## src/rtl/branch_resolve_queue.sv

```systemverilog
// rtl/branch_resolve_queue.sv - in-order queue pairing BHT predictions with branch outcomes
//
// Purpose:
//   Holds in-flight branch predictions in program order. When the oldest branch
//   resolves, the queue issues a registered training update (pc, outcome) to the
//   BHT, flags a mispredict, discards all younger (wrong-path) entries on a
//   mispredict and keeps saturating accuracy statistics.
//
// Ports:
//   clk, reset                      clock, asynchronous active-high reset
//   pred_valid/pred_pc/pred_taken   prediction from the BHT
//   pred_ready                      queue can accept a prediction (occupancy < DEPTH)
//   res_valid/res_taken             outcome of the oldest outstanding branch
//   upd_valid/upd_pc/upd_taken      registered BHT training update
//   mispredict                      registered one-cycle pulse on a wrong prediction
//   occupancy                       entries currently held
//   underflow_err                   sticky: resolve seen while the queue was empty
//   total_count/correct_count       saturating resolve statistics

module branch_resolve_queue #(
  parameter int PC_W  = 9,
  parameter int DEPTH = 8,
  parameter int CNT_W = 32
) (
  input  logic                       clk,
  input  logic                       reset,
  input  logic                       pred_valid,
  input  logic [PC_W-1:0]            pred_pc,
  input  logic                       pred_taken,
  output logic                       pred_ready,
  input  logic                       res_valid,
  input  logic                       res_taken,
  output logic                       upd_valid,
  output logic [PC_W-1:0]            upd_pc,
  output logic                       upd_taken,
  output logic                       mispredict,
  output logic [$clog2(DEPTH):0]     occupancy,
  output logic                       underflow_err,
  output logic [CNT_W-1:0]           total_count,
  output logic [CNT_W-1:0]           correct_count
);

  localparam int AW = $clog2(DEPTH);

  // Queue storage; contents need no reset because occupancy gates every read.
  logic [PC_W-1:0] r_mem_pc    [DEPTH];
  logic            r_mem_taken [DEPTH];

  logic [AW-1:0]   r_wr_ptr;
  logic [AW-1:0]   r_rd_ptr;
  logic [AW:0]     r_occ;

  logic            w_empty;
  logic            w_do_res;
  logic            w_head_taken;
  logic [PC_W-1:0] w_head_pc;
  logic            w_mis;
  logic            w_do_enq;
  logic [AW:0]     w_occ_next;

  // occupancy never exceeds DEPTH (a power of two), so the MSB alone marks full.
  // This keeps pred_ready purely registered with no path from res_valid.
  assign pred_ready   = ~r_occ[AW];
  assign occupancy    = r_occ;
  assign w_empty      = (r_occ == '0);

  assign w_head_pc    = r_mem_pc[r_rd_ptr];
  assign w_head_taken = r_mem_taken[r_rd_ptr];

  // A resolve on an empty queue is ignored; no bypass from a same-cycle enqueue.
  assign w_do_res     = res_valid & ~w_empty;
  assign w_mis        = w_do_res & (w_head_taken != res_taken);

  // An enqueue racing a mispredict belongs to the wrong path and is dropped.
  assign w_do_enq     = pred_valid & pred_ready & ~w_mis;

  always_comb begin
    w_occ_next = r_occ;
    if (w_mis) begin
      w_occ_next = '0;
    end else begin
      case ({w_do_enq, w_do_res})
        2'b10:   w_occ_next = r_occ + 1'b1;
        2'b01:   w_occ_next = r_occ - 1'b1;
        default: w_occ_next = r_occ;
      endcase
    end
  end

  always_ff @(posedge clk) begin
    if (w_do_enq) begin
      r_mem_pc[r_wr_ptr]    <= pred_pc;
      r_mem_taken[r_wr_ptr] <= pred_taken;
    end
  end

  // Pointers wrap naturally at DEPTH because they are exactly AW bits wide.
  always_ff @(posedge clk or posedge reset) begin
    if (reset) begin
      r_wr_ptr <= '0;
      r_rd_ptr <= '0;
      r_occ    <= '0;
    end else begin
      r_occ <= w_occ_next;
      if (w_do_enq) begin
        r_wr_ptr <= r_wr_ptr + 1'b1;
      end
      if (w_mis) begin
        // Flush: everything younger than the mispredicted branch is discarded.
        r_rd_ptr <= r_wr_ptr;
      end else if (w_do_res) begin
        r_rd_ptr <= r_rd_ptr + 1'b1;
      end
    end
  end

  always_ff @(posedge clk or posedge reset) begin
    if (reset) begin
      upd_valid  <= 1'b0;
      upd_pc     <= '0;
      upd_taken  <= 1'b0;
      mispredict <= 1'b0;
    end else begin
      upd_valid  <= w_do_res;
      mispredict <= w_mis;
      if (w_do_res) begin
        upd_pc    <= w_head_pc;
        upd_taken <= res_taken;
      end
    end
  end

  always_ff @(posedge clk or posedge reset) begin
    if (reset) begin
      underflow_err <= 1'b0;
    end else if (res_valid & w_empty) begin
      underflow_err <= 1'b1;
    end
  end

  // Statistics hold at all-ones instead of wrapping.
  always_ff @(posedge clk or posedge reset) begin
    if (reset) begin
      total_count   <= '0;
      correct_count <= '0;
    end else if (w_do_res) begin
      if (~&total_count) begin
        total_count <= total_count + 1'b1;
      end
      if (~w_mis && ~&correct_count) begin
        correct_count <= correct_count + 1'b1;
      end
    end
  end

endmodule
```

## config.mk

```make
export PLATFORM = asap7
export DESIGN_NAME = branch_resolve_queue
export DESIGN_NICKNAME = d
export VERILOG_FILES = /design/src/rtl/branch_resolve_queue.sv
export SDC_FILE = /design/constraint.sdc
export NUM_CORES = 1
export LEC_CHECK = 0
export ABC_AREA = 1
export BUFFER_PORTS_ARGS = -buffer_cell BUFx4_ASAP7_75t_R
export CAP_MARGIN = 30
export CORE_MARGIN = 1.2
export CORE_UTILIZATION = 35
export CORNER = BC
export DETAILED_ROUTE_END_ITERATION = 12
export GPL_ROUTABILITY_DRIVEN = 0
export PLACE_DENSITY = 0.64
export SYNTH_ARGS = -nofsm -noshare
export SYNTH_HDL_FRONTEND = slang
export SYNTH_SLANG_ARGS = --single-unit
```

## constraint.sdc

```tcl
# times in ps, capacitances in fF
create_clock -name clk -period 300 [get_ports clk]
set_clock_uncertainty 20 [all_clocks]
set_input_delay 30 -clock clk [delete_from_list [all_inputs] [get_ports clk]]
set_output_delay 30 -clock clk [all_outputs]
set_load 2 [all_outputs]
```

==> metrics.txt, run 1 <==
outcome completed; DP HPWL 1950 um; Antenna Diode Count 0; P_leak 94.2 nW; dpl ws 14.2 ps; Mapped Area 138 um^2; setup repair bufs after CTS 0; FMAX 3.47 GHz; FF-to-FF setup slack 12 ps; CP arrival 323 ps; Nets 1244; Worst VDD drop 7620 uV; Tightest Pin Transition 93.5 ps; die height 22.3 um; 1st-iter DRT viols 217; total power per unit cell area 27400 nW/um^2; Die Area 496 um^2; Max-slew headroom 70.8%; CTS Buf Count 17; WL/cell 1.96 um; largest net degree at the start of global routing 41; H-tree depth 4; Sinks on Clock Net 167; leading cell type in the layout, fill and taps excluded NAND2x1; GR Overflow Total 0; Core Area 391 um^2; Setup Viol. Count Final 0; Final TNS setup 0 ps; clk buf depth 2; post-CTS sizing 0; synth top area cells DFFASRHQNx1, DFFHQNx1, NAND3x1; port buffer count 96; DR vias/cell 6.55; Root Driver BUFx4; Crit path depth 12; maxcap violations 0; max-slew violations 0; worst setup path class flop to flop; via count 9091; CP Cell Sequence BUFx6f, NOR2x1, INVx1, AOI21x1, OAI21x1, NAND3x1, AOI21x1, NOR3x2, BUFx6f, BUFx3, AO21x1, NAND2x1; critical path required time 335 ps; final setup margin 12.0 ps; synth unique cells 36; Die X 22.3 um; vias in the first global route 8421; Worst Path Max Fanout 13; Hold/Removal Path Class primary input to flop; I/O pin cnt 97; CP Buf/Inv Count 4; DRT antenna net count 0; RSZ-0062 raised after global routing no; final hold vios 0; area leader, netlist DFFASRHQNx1; R2R cell count 12; CP max stage delay 51 ps; CTS tree done; Slowest-stage cell, CP DFFASRHQNx1; Synth Warn # 1; DRC 0; commonest cells after routing, fill and taps aside NAND2x1, INVx1, AO21x1, BUFx4; first-pass GRT wire length 4410 um; register bit total from synthesis 167; Final period util 96.0%; worst-skew pair later-pin latency 65 ps; area share of the largest cell type after synthesis 23.9%; Routed WL 2720 um; cell family with most CP delay buffers and inverters; area grow syn2layout 19.0%; Critical Path Source Type flop; DR pass1 iterations 4; gr usage total 6.77%; crit path capture type flop; Final min period 288 ps; starting density of the core 35.4%; Hold Path Depth 5; sequential-to-total area share from yosys stat 40.8%; Post-Syn Instances 1009; row count 73; fraction of layout cells with a size suffix above 1 25.8%; Synth Area per Inst 0.137 um^2; Post-CTS Hold Buffers 34; Clk pin slew, worst setup/hold paths 17 ps
path summary, 6_finish.rpt:
check                            start              end
max reg2reg                r_rd_ptr[0]   r_mem_pc[1][0]
min                         pred_pc[1]   r_mem_pc[7][1]
min reg2reg                  upd_pc[3]        upd_pc[3]
max                        r_rd_ptr[0]   r_mem_pc[1][0]
max in group asynchronous        reset  total_count[29]
min in group asynchronous        reset      r_rd_ptr[1]
layer usage:
metal | GRT usage, % | up-vias | routed length [um]
M1 | - | 3595 | -
M4 | 2.11 | 49 | 195
M2 | 16.6 | 5071 | 1190
M6 | 0 | 0 | 0
M5 | 1.21 | 0 | 41
M7 | 0 | - | 0
M3 | 13.0 | 376 | 1290
synth_stat cells:
library cell and instances:
NAND2x1 145, INVx1 129, AO21x1 122, DFFASRHQNx1 87
NAND3x1 85, DFFHQNx1 80, NOR2x1 69, XOR2x2 49
BUFx2 44, AND3x1 39, OAI21x1 24, AND2x2 21
AOI21x1 19, OA21x2 19, BUFx6f 9, OA211x2 9
OAI22x1 9, AND4x1 8, AO221x1 8, BUFx3 6
NAND2x2 5, NOR3x1 4, BUFx4f 3, OR4x1 3
INVx2 2, AND2x4 1, AND3x2 1, AND5x1 1
AO22x1 1, AOI22x1 1, FAx1 1, NOR3x2 1
OR2x2 1, OR3x1 1, TIEHIx1 1, XNOR2x2 1
flip-flops by register name, summed over array words and instances, names as in the netlist:
register	cells
mispredict	1
upd_taken	1
r_mem_pc	72
r_rd_ptr	3
occupancy	4
r_mem_taken	8
upd_pc	9
r_wr_ptr	3
upd_valid	1
underflow_err	1
total_count	32
correct_count	32
area by class of cell:
cell class	instances	area, um^2
Clock buffer	23	5.31
Clock inverter	9	1.06
Fill cell	1849	226
Inverter	131	5.77
Multi-Input combinational cell	648	70.7
Sequential cell	167	56.3
Tap cell	146	4.26
Tie cell	87	3.81
Timing Repair Buffer	176	17.1
power breakdown:
part / internal, mW / total, mW / switching [mW]
Clock: 0.525 / 0.884 / 0.359
Sequential: 1.27 / 1.46 / 0.193
Combinational: 0.948 / 2.15 / 1.20
Total: 2.74 / 4.49 / 1.75
per-stage QoR:
stage	cells	hold WS, ps	utilization (%)	power (mW)	area [um^2]
3_5_place_dp	1321	18.8	39.8	3.63	155
2_1_floorplan	1095	12.7	-	3.27	142
4_1_cts	1387	4.03	42.1	4.52	164
6_report	1387	6.09	42.1	4.49	164
3_3_place_gp	1321	17.8	39.8	3.62	155
5_1_grt	1387	4.06	42.1	4.65	164
cell families (layout without fill, tap and decap cells):
logic type                 after synthesis  count (layout)  share of synthesized area, %
and+or+nand+nor                        385             385                          29.6
AOI/OAI and AO/OA                      212             212                          15.5
other                                    1              87                        0.0317
DFF                                    167             167                          40.8
xor gates and xnor gates                50              50                          5.81
adders and majority gates                1               1                         0.148
buffers and inverters                  193             339                          8.08
worst register-to-register path: stages (launching register included):
cell         delay [ps]
DFFASRHQNx1          51
BUFx6f               22
NOR2x1               14
INVx1                10
AOI21x1               8
OAI21x1              11
NAND3x1              12
AOI21x1              26
NOR3x2               17
BUFx6f               22
BUFx3                34
AO21x1               24
NAND2x1               8
Note: power is estimated with default switching activity, not from simulation.
==> run 2, diff against run 1 <==
--- a/config.mk
+++ b/config.mk
@@ -14,6 +14,7 @@
 export DETAILED_ROUTE_END_ITERATION = 12
 export GPL_ROUTABILITY_DRIVEN = 0
 export PLACE_DENSITY = 0.64
+export REMOVE_ABC_BUFFERS = 1
 export SYNTH_ARGS = -nofsm -noshare
 export SYNTH_HDL_FRONTEND = slang
 export SYNTH_SLANG_ARGS = --single-unit
==> constraint.sdc (replaced) <==
# times in ps, capacitances in fF
create_clock -name clk -period 300 [get_ports clk]
set_clock_uncertainty 20 [all_clocks]
set_input_delay 15 -clock clk [delete_from_list [all_inputs] [get_ports clk]]
set_output_delay 15 -clock clk [all_outputs]
set_load 2 [all_outputs]
==> metrics.txt, run 2 (synthesis results as in run 1) <==
Antenna Diode Count 0; FMAX 3.37 GHz; starting density of the core 35.4%; DR pass1 iterations 3; DRT antenna net count 0; max-slew violations 0; Sinks on Clock Net 167; CTS tree done; DR vias/cell 6.65; die height 22.3 um; commonest cells after routing, fill and taps aside NAND2x1, INVx1, AO21x1, BUFx4; Clk pin slew, worst setup/hold paths 17 ps; Worst Path Max Fanout 24; leading cell type in the layout, fill and taps excluded NAND2x1; final hold vios 13; Power, Total 4.40 mW; clk buf depth 2; area grow syn2layout 19.0%; H-tree depth 4; Critical path origin occupancy[2]; worst-skew pair later-pin latency 68 ps; Largest register FFs 72; failing checks negative hold slack; CTS Buf Count 17; crit path capture type flop; Root Driver BUFx4; Max-slew headroom 43.4%; Die X 22.3 um; row count 73; Die Area 496 um^2; placed cell area 155 um^2; GR Overflow Total 0; via count 9349; maxcap violations 0; vias in the first global route 8460; RR Startpoint occupancy[2]; Setup Viol. Count Final 0; Worst VDD drop 8670 uV; fraction of layout cells with a size suffix above 1 27.1%; Nets 1262; DRC 0; worst setup path class flop to flop; critical path required time 333 ps; port buffer count 96; Final period util 99.0%; outcome complete, but fails checks; RSZ-0062 raised after global routing yes; Largest Register r_mem_pc; WHS -4.12 ps; Tightest Pin Transition 181 ps; CP arrival 330 ps; I/O pin cnt 97; first-pass GRT wire length 4460 um; total power per unit cell area 26700 nW/um^2; P_leak 94.3 nW; Final min period 297 ps; 1st-iter DRT viols 188; Core Area 391 um^2; design area 164 um^2; Regs by FF count r_mem_pc (72), correct_count (32), total_count (32); largest net degree at the start of global routing 88; gr usage total 6.89%; WL/cell 1.99 um; Routed WL 2800 um; Critical Path Source Type flop; Hold/Removal Path Class primary input to async pin; DP HPWL 1960 um
[run 2: cell count changes in the layout (fill, tap and decap cells not counted), sizes merged]
cell	previous run	this run
CKINVDC	1	0
BUF	199	215
INV	139	142
[run 2: power by group]
group / internal (mW) / total [mW] / switching, mW
sequential: 1.27 / 1.46 / 0.190
combinational: 0.951 / 2.16 / 1.21
clock: 0.433 / 0.776 / 0.343
total: 2.65 / 4.40 / 1.74
[run 2: path summary, 6_finish.rpt]
path | endpoint | slack, ps | depth (start not counted)
max | r_mem_pc[5][8] | 3 | 9
max reg2reg | r_mem_pc[5][8] | 3 | 9
max in group asynchronous | upd_pc[0] | 217 | 6
min reg2reg | total_count[8] | 20 | 1
min | total_count[29] | -4 | 6
min in group clk | r_mem_pc[1][3] | 5 | 6
[run 2: metrics by stage]
step | utilization (%) | worst slack [ps] | setup TNS, ps | std cells
2_1_floorplan | - | -310 | -24054 | 1033
3_3_place_gp | 39.6 | -13.6 | -51.7 | 1316
3_5_place_dp | 39.6 | -12.0 | -39.4 | 1316
4_1_cts | 41.9 | 1.66 | 0 | 1402
5_1_grt | 42.1 | -2.60 | -26.9 | 1405
6_report | 42.1 | 2.99 | 0 | 1405
[run 2: cell type report]
class                           count  area [um^2]
Timing Repair Buffer              194         18.2
Tie cell                           87         3.81
Fill cell                        1907          226
Tap cell                          146         4.26
Clock inverter                     11        0.846
Multi-Input combinational cell    648         70.8
Inverter                          131         5.79
Clock buffer                       21         4.39
Sequential cell                   167         56.3
[run 2: metal layers]
metal	vias up	wire length (um)	global-route usage (%)
M7	-	0	0
M6	0	0	0
M5	0	47	1.30
M4	59	204	2.29
M3	383	1350	13.3
M2	5276	1190	16.7
M1	3631	-	-
[run 2: repair_timing]
action / 4_1_cts / 5_1_grt
gates resized for setup: 2 / 8
setup endpoints to repair: 8 / 33
endpoints found under the hold margin: 183 / 0
pin swaps: 0 / 1
setup buffers: 0 / 3
hold buffers: 54 / 0
[run 2: critical path: stages, from the launching register on]
cell and delay, ps:
DFFASRHQNx1 51, AND3x1 21, NAND2x1 15, AND2x2 27
INVx1 19, AOI21x1 30, NOR3x2 23, BUFx6f 24
AO21x1 27, NAND2x1 9
==> run 3, diff against run 2 <==
--- a/config.mk
+++ b/config.mk
@@ -13,8 +13,8 @@
 export CORNER = BC
 export DETAILED_ROUTE_END_ITERATION = 12
 export GPL_ROUTABILITY_DRIVEN = 0
-export PLACE_DENSITY = 0.64
 export REMOVE_ABC_BUFFERS = 1
+export SKIP_LAST_GASP = 1
 export SYNTH_ARGS = -nofsm -noshare
 export SYNTH_HDL_FRONTEND = slang
 export SYNTH_SLANG_ARGS = --single-unit
==> metrics.txt, run 3 (synthesis results as in run 1) <==
leading cell type in the layout, fill and taps excluded NAND2x1; CP Cell Sequence BUFx10, NOR2x1, INVx1, AOI21x1, OAI21x1, NAND3x1, AOI21x1, NOR3x2, BUFx10, NAND3x1, BUFx2, NAND2x1; H-tree depth 4; placed cells 1328; worst setup path class flop to flop; number of fill cells 1951; port buffer count 96; Final period util 99.2%; CTS Buf Count 17; critical path required time 340 ps; Sinks on Clock Net 167; I/O pin cnt 97; Die Area 496 um^2; Worst VDD drop 8010 uV; Hold/Removal Path Class primary input to async pin; Root Driver BUFx4; Routed WL 2800 um; Tightest Pin Transition 123 ps; starting density of the core 35.4%; clk buf depth 2; Core Area 391 um^2; Antenna Diode Count 0; Clk pin slew, worst setup/hold paths 14 ps; CTS tree done; via count 9272; Max-slew headroom 61.5%; DRT antenna net count 0; 1st-iter DRT viols 268; dpl ws 0.421 ps; Final min period 298 ps; DRC 0; final hold vios 0; CP max stage delay 51 ps; vias in the first global route 8538; Multi-input gate area 70.9 um^2; CP arrival 337 ps; worst-skew pair later-pin latency 65 ps; FMAX 3.36 GHz; Slowest-stage cell, CP DFFASRHQNx1; first-pass GRT wire length 4460 um; DR vias/cell 6.51; largest net degree at the start of global routing 41; GR Overflow Total 0; WL/cell 1.97 um; DP HPWL 2020 um; Nets 1282; max-slew violations 0; final std cells w/o fill 1425; row count 73; total power per unit cell area 27000 nW/um^2; Die X 22.3 um; maxcap violations 0; Setup Viol. Count Final 0; DR pass1 iterations 4; Largest Register r_mem_pc; outcome completed; commonest cells after routing, fill and taps aside NAND2x1, INVx1, AO21x1, BUFx4; register area 56.3 um^2; RSZ-0062 raised after global routing yes; Critical Path Source Type flop; gr usage total 6.92%; die height 22.3 um; crit path capture type flop; final setup margin 2.43 ps; fraction of layout cells with a size suffix above 1 28.4%; Worst Path Max Fanout 31; Regs by FF count r_mem_pc (72), correct_count (32), total_count (32); area grow syn2layout 22.0%; P_leak 97.4 nW; Largest register FFs 72
## run 3: changes by cell type in the layout (fill, tap and decap cells not counted), sizes merged
cell	previous run	this run
BUF	215	236
INV	142	136
CKINVDC	0	5
## run 3: metrics by stage
stage                     util [%]  cell area (um^2)  hold WS, ps  total power, mW  setup TNS (ps)
after floorplan                  -               136        -2.30             3.13          -24054
after CTS                     42.8               167         1.52             4.54               0
after global placement        39.9               156         17.9             3.64           -1.90
final                         43.1               168         3.44             4.55               0
after detailed placement      39.9               156         18.9             3.65               0
after global routing          43.1               168        0.877             4.72           -29.7
## run 3: worst paths after layout
kind / from / end / slack (ps) / cells after the start
worst max-delay path: r_rd_ptr[0] / r_mem_pc[7][0] / 2 / 12
worst min-delay path: reset / total_count[31] / 3 / 7
worst max register to register: r_rd_ptr[0] / r_mem_pc[7][0] / 2 / 12
worst min register to register: total_count[15] / total_count[15] / 19 / 1
max in group asynchronous: reset / total_count[5] / 202 / 7
min in group clk: pred_pc[2] / r_mem_pc[6][2] / 4 / 6
## run 3: layout make-up
cell class / count / area share [%]
Clock buffer: 22 / 2.90
Clock inverter: 10 / 1.26
Inverter: 131 / 3.44
Multi-Input combinational cell: 648 / 42.1
Sequential cell: 167 / 33.4
Tap cell: 146 / 2.53
Tie cell: 87 / 2.26
Timing Repair Buffer: 214 / 12.1
## run 3: timing repair
item                                   4_1_cts  5_1_grt
pin swaps                                    0        4
resized for setup                            1        9
hold buffers                                56        0
endpoints found under the hold margin      138        0
setup endpoints to repair                    1       46
gates cloned                                 0        1
setup buffers                                0        8
## run 3: worst max-delay path: cells and delay by family (launching register included)
kind	cells	cell delay [ps]
buffers and inverters	4	77
AND/OR/NAND/NOR	5	69
AO/OA/AOI/OAI	3	50
flip-flops	1	51
## run 3: routing by layer
metal  global-route usage [%]  wire, um  vias to the layer above
M7                          0         0                        -
M6                          0         0                        0
M5                       1.61        56                        0
M4                       2.04       183                       58
M3                       13.4      1340                      372
M2                       16.7      1220                     5171
M1                          -         -                     3671
## run 3: power by group
| group | switching [mW] | internal (mW) |
|---|---|---|
| Combinational | 1.23 | 1.01 |
| Clock | 0.371 | 0.491 |
| Sequential | 0.188 | 1.27 |
| Total | 1.79 | 2.77 |
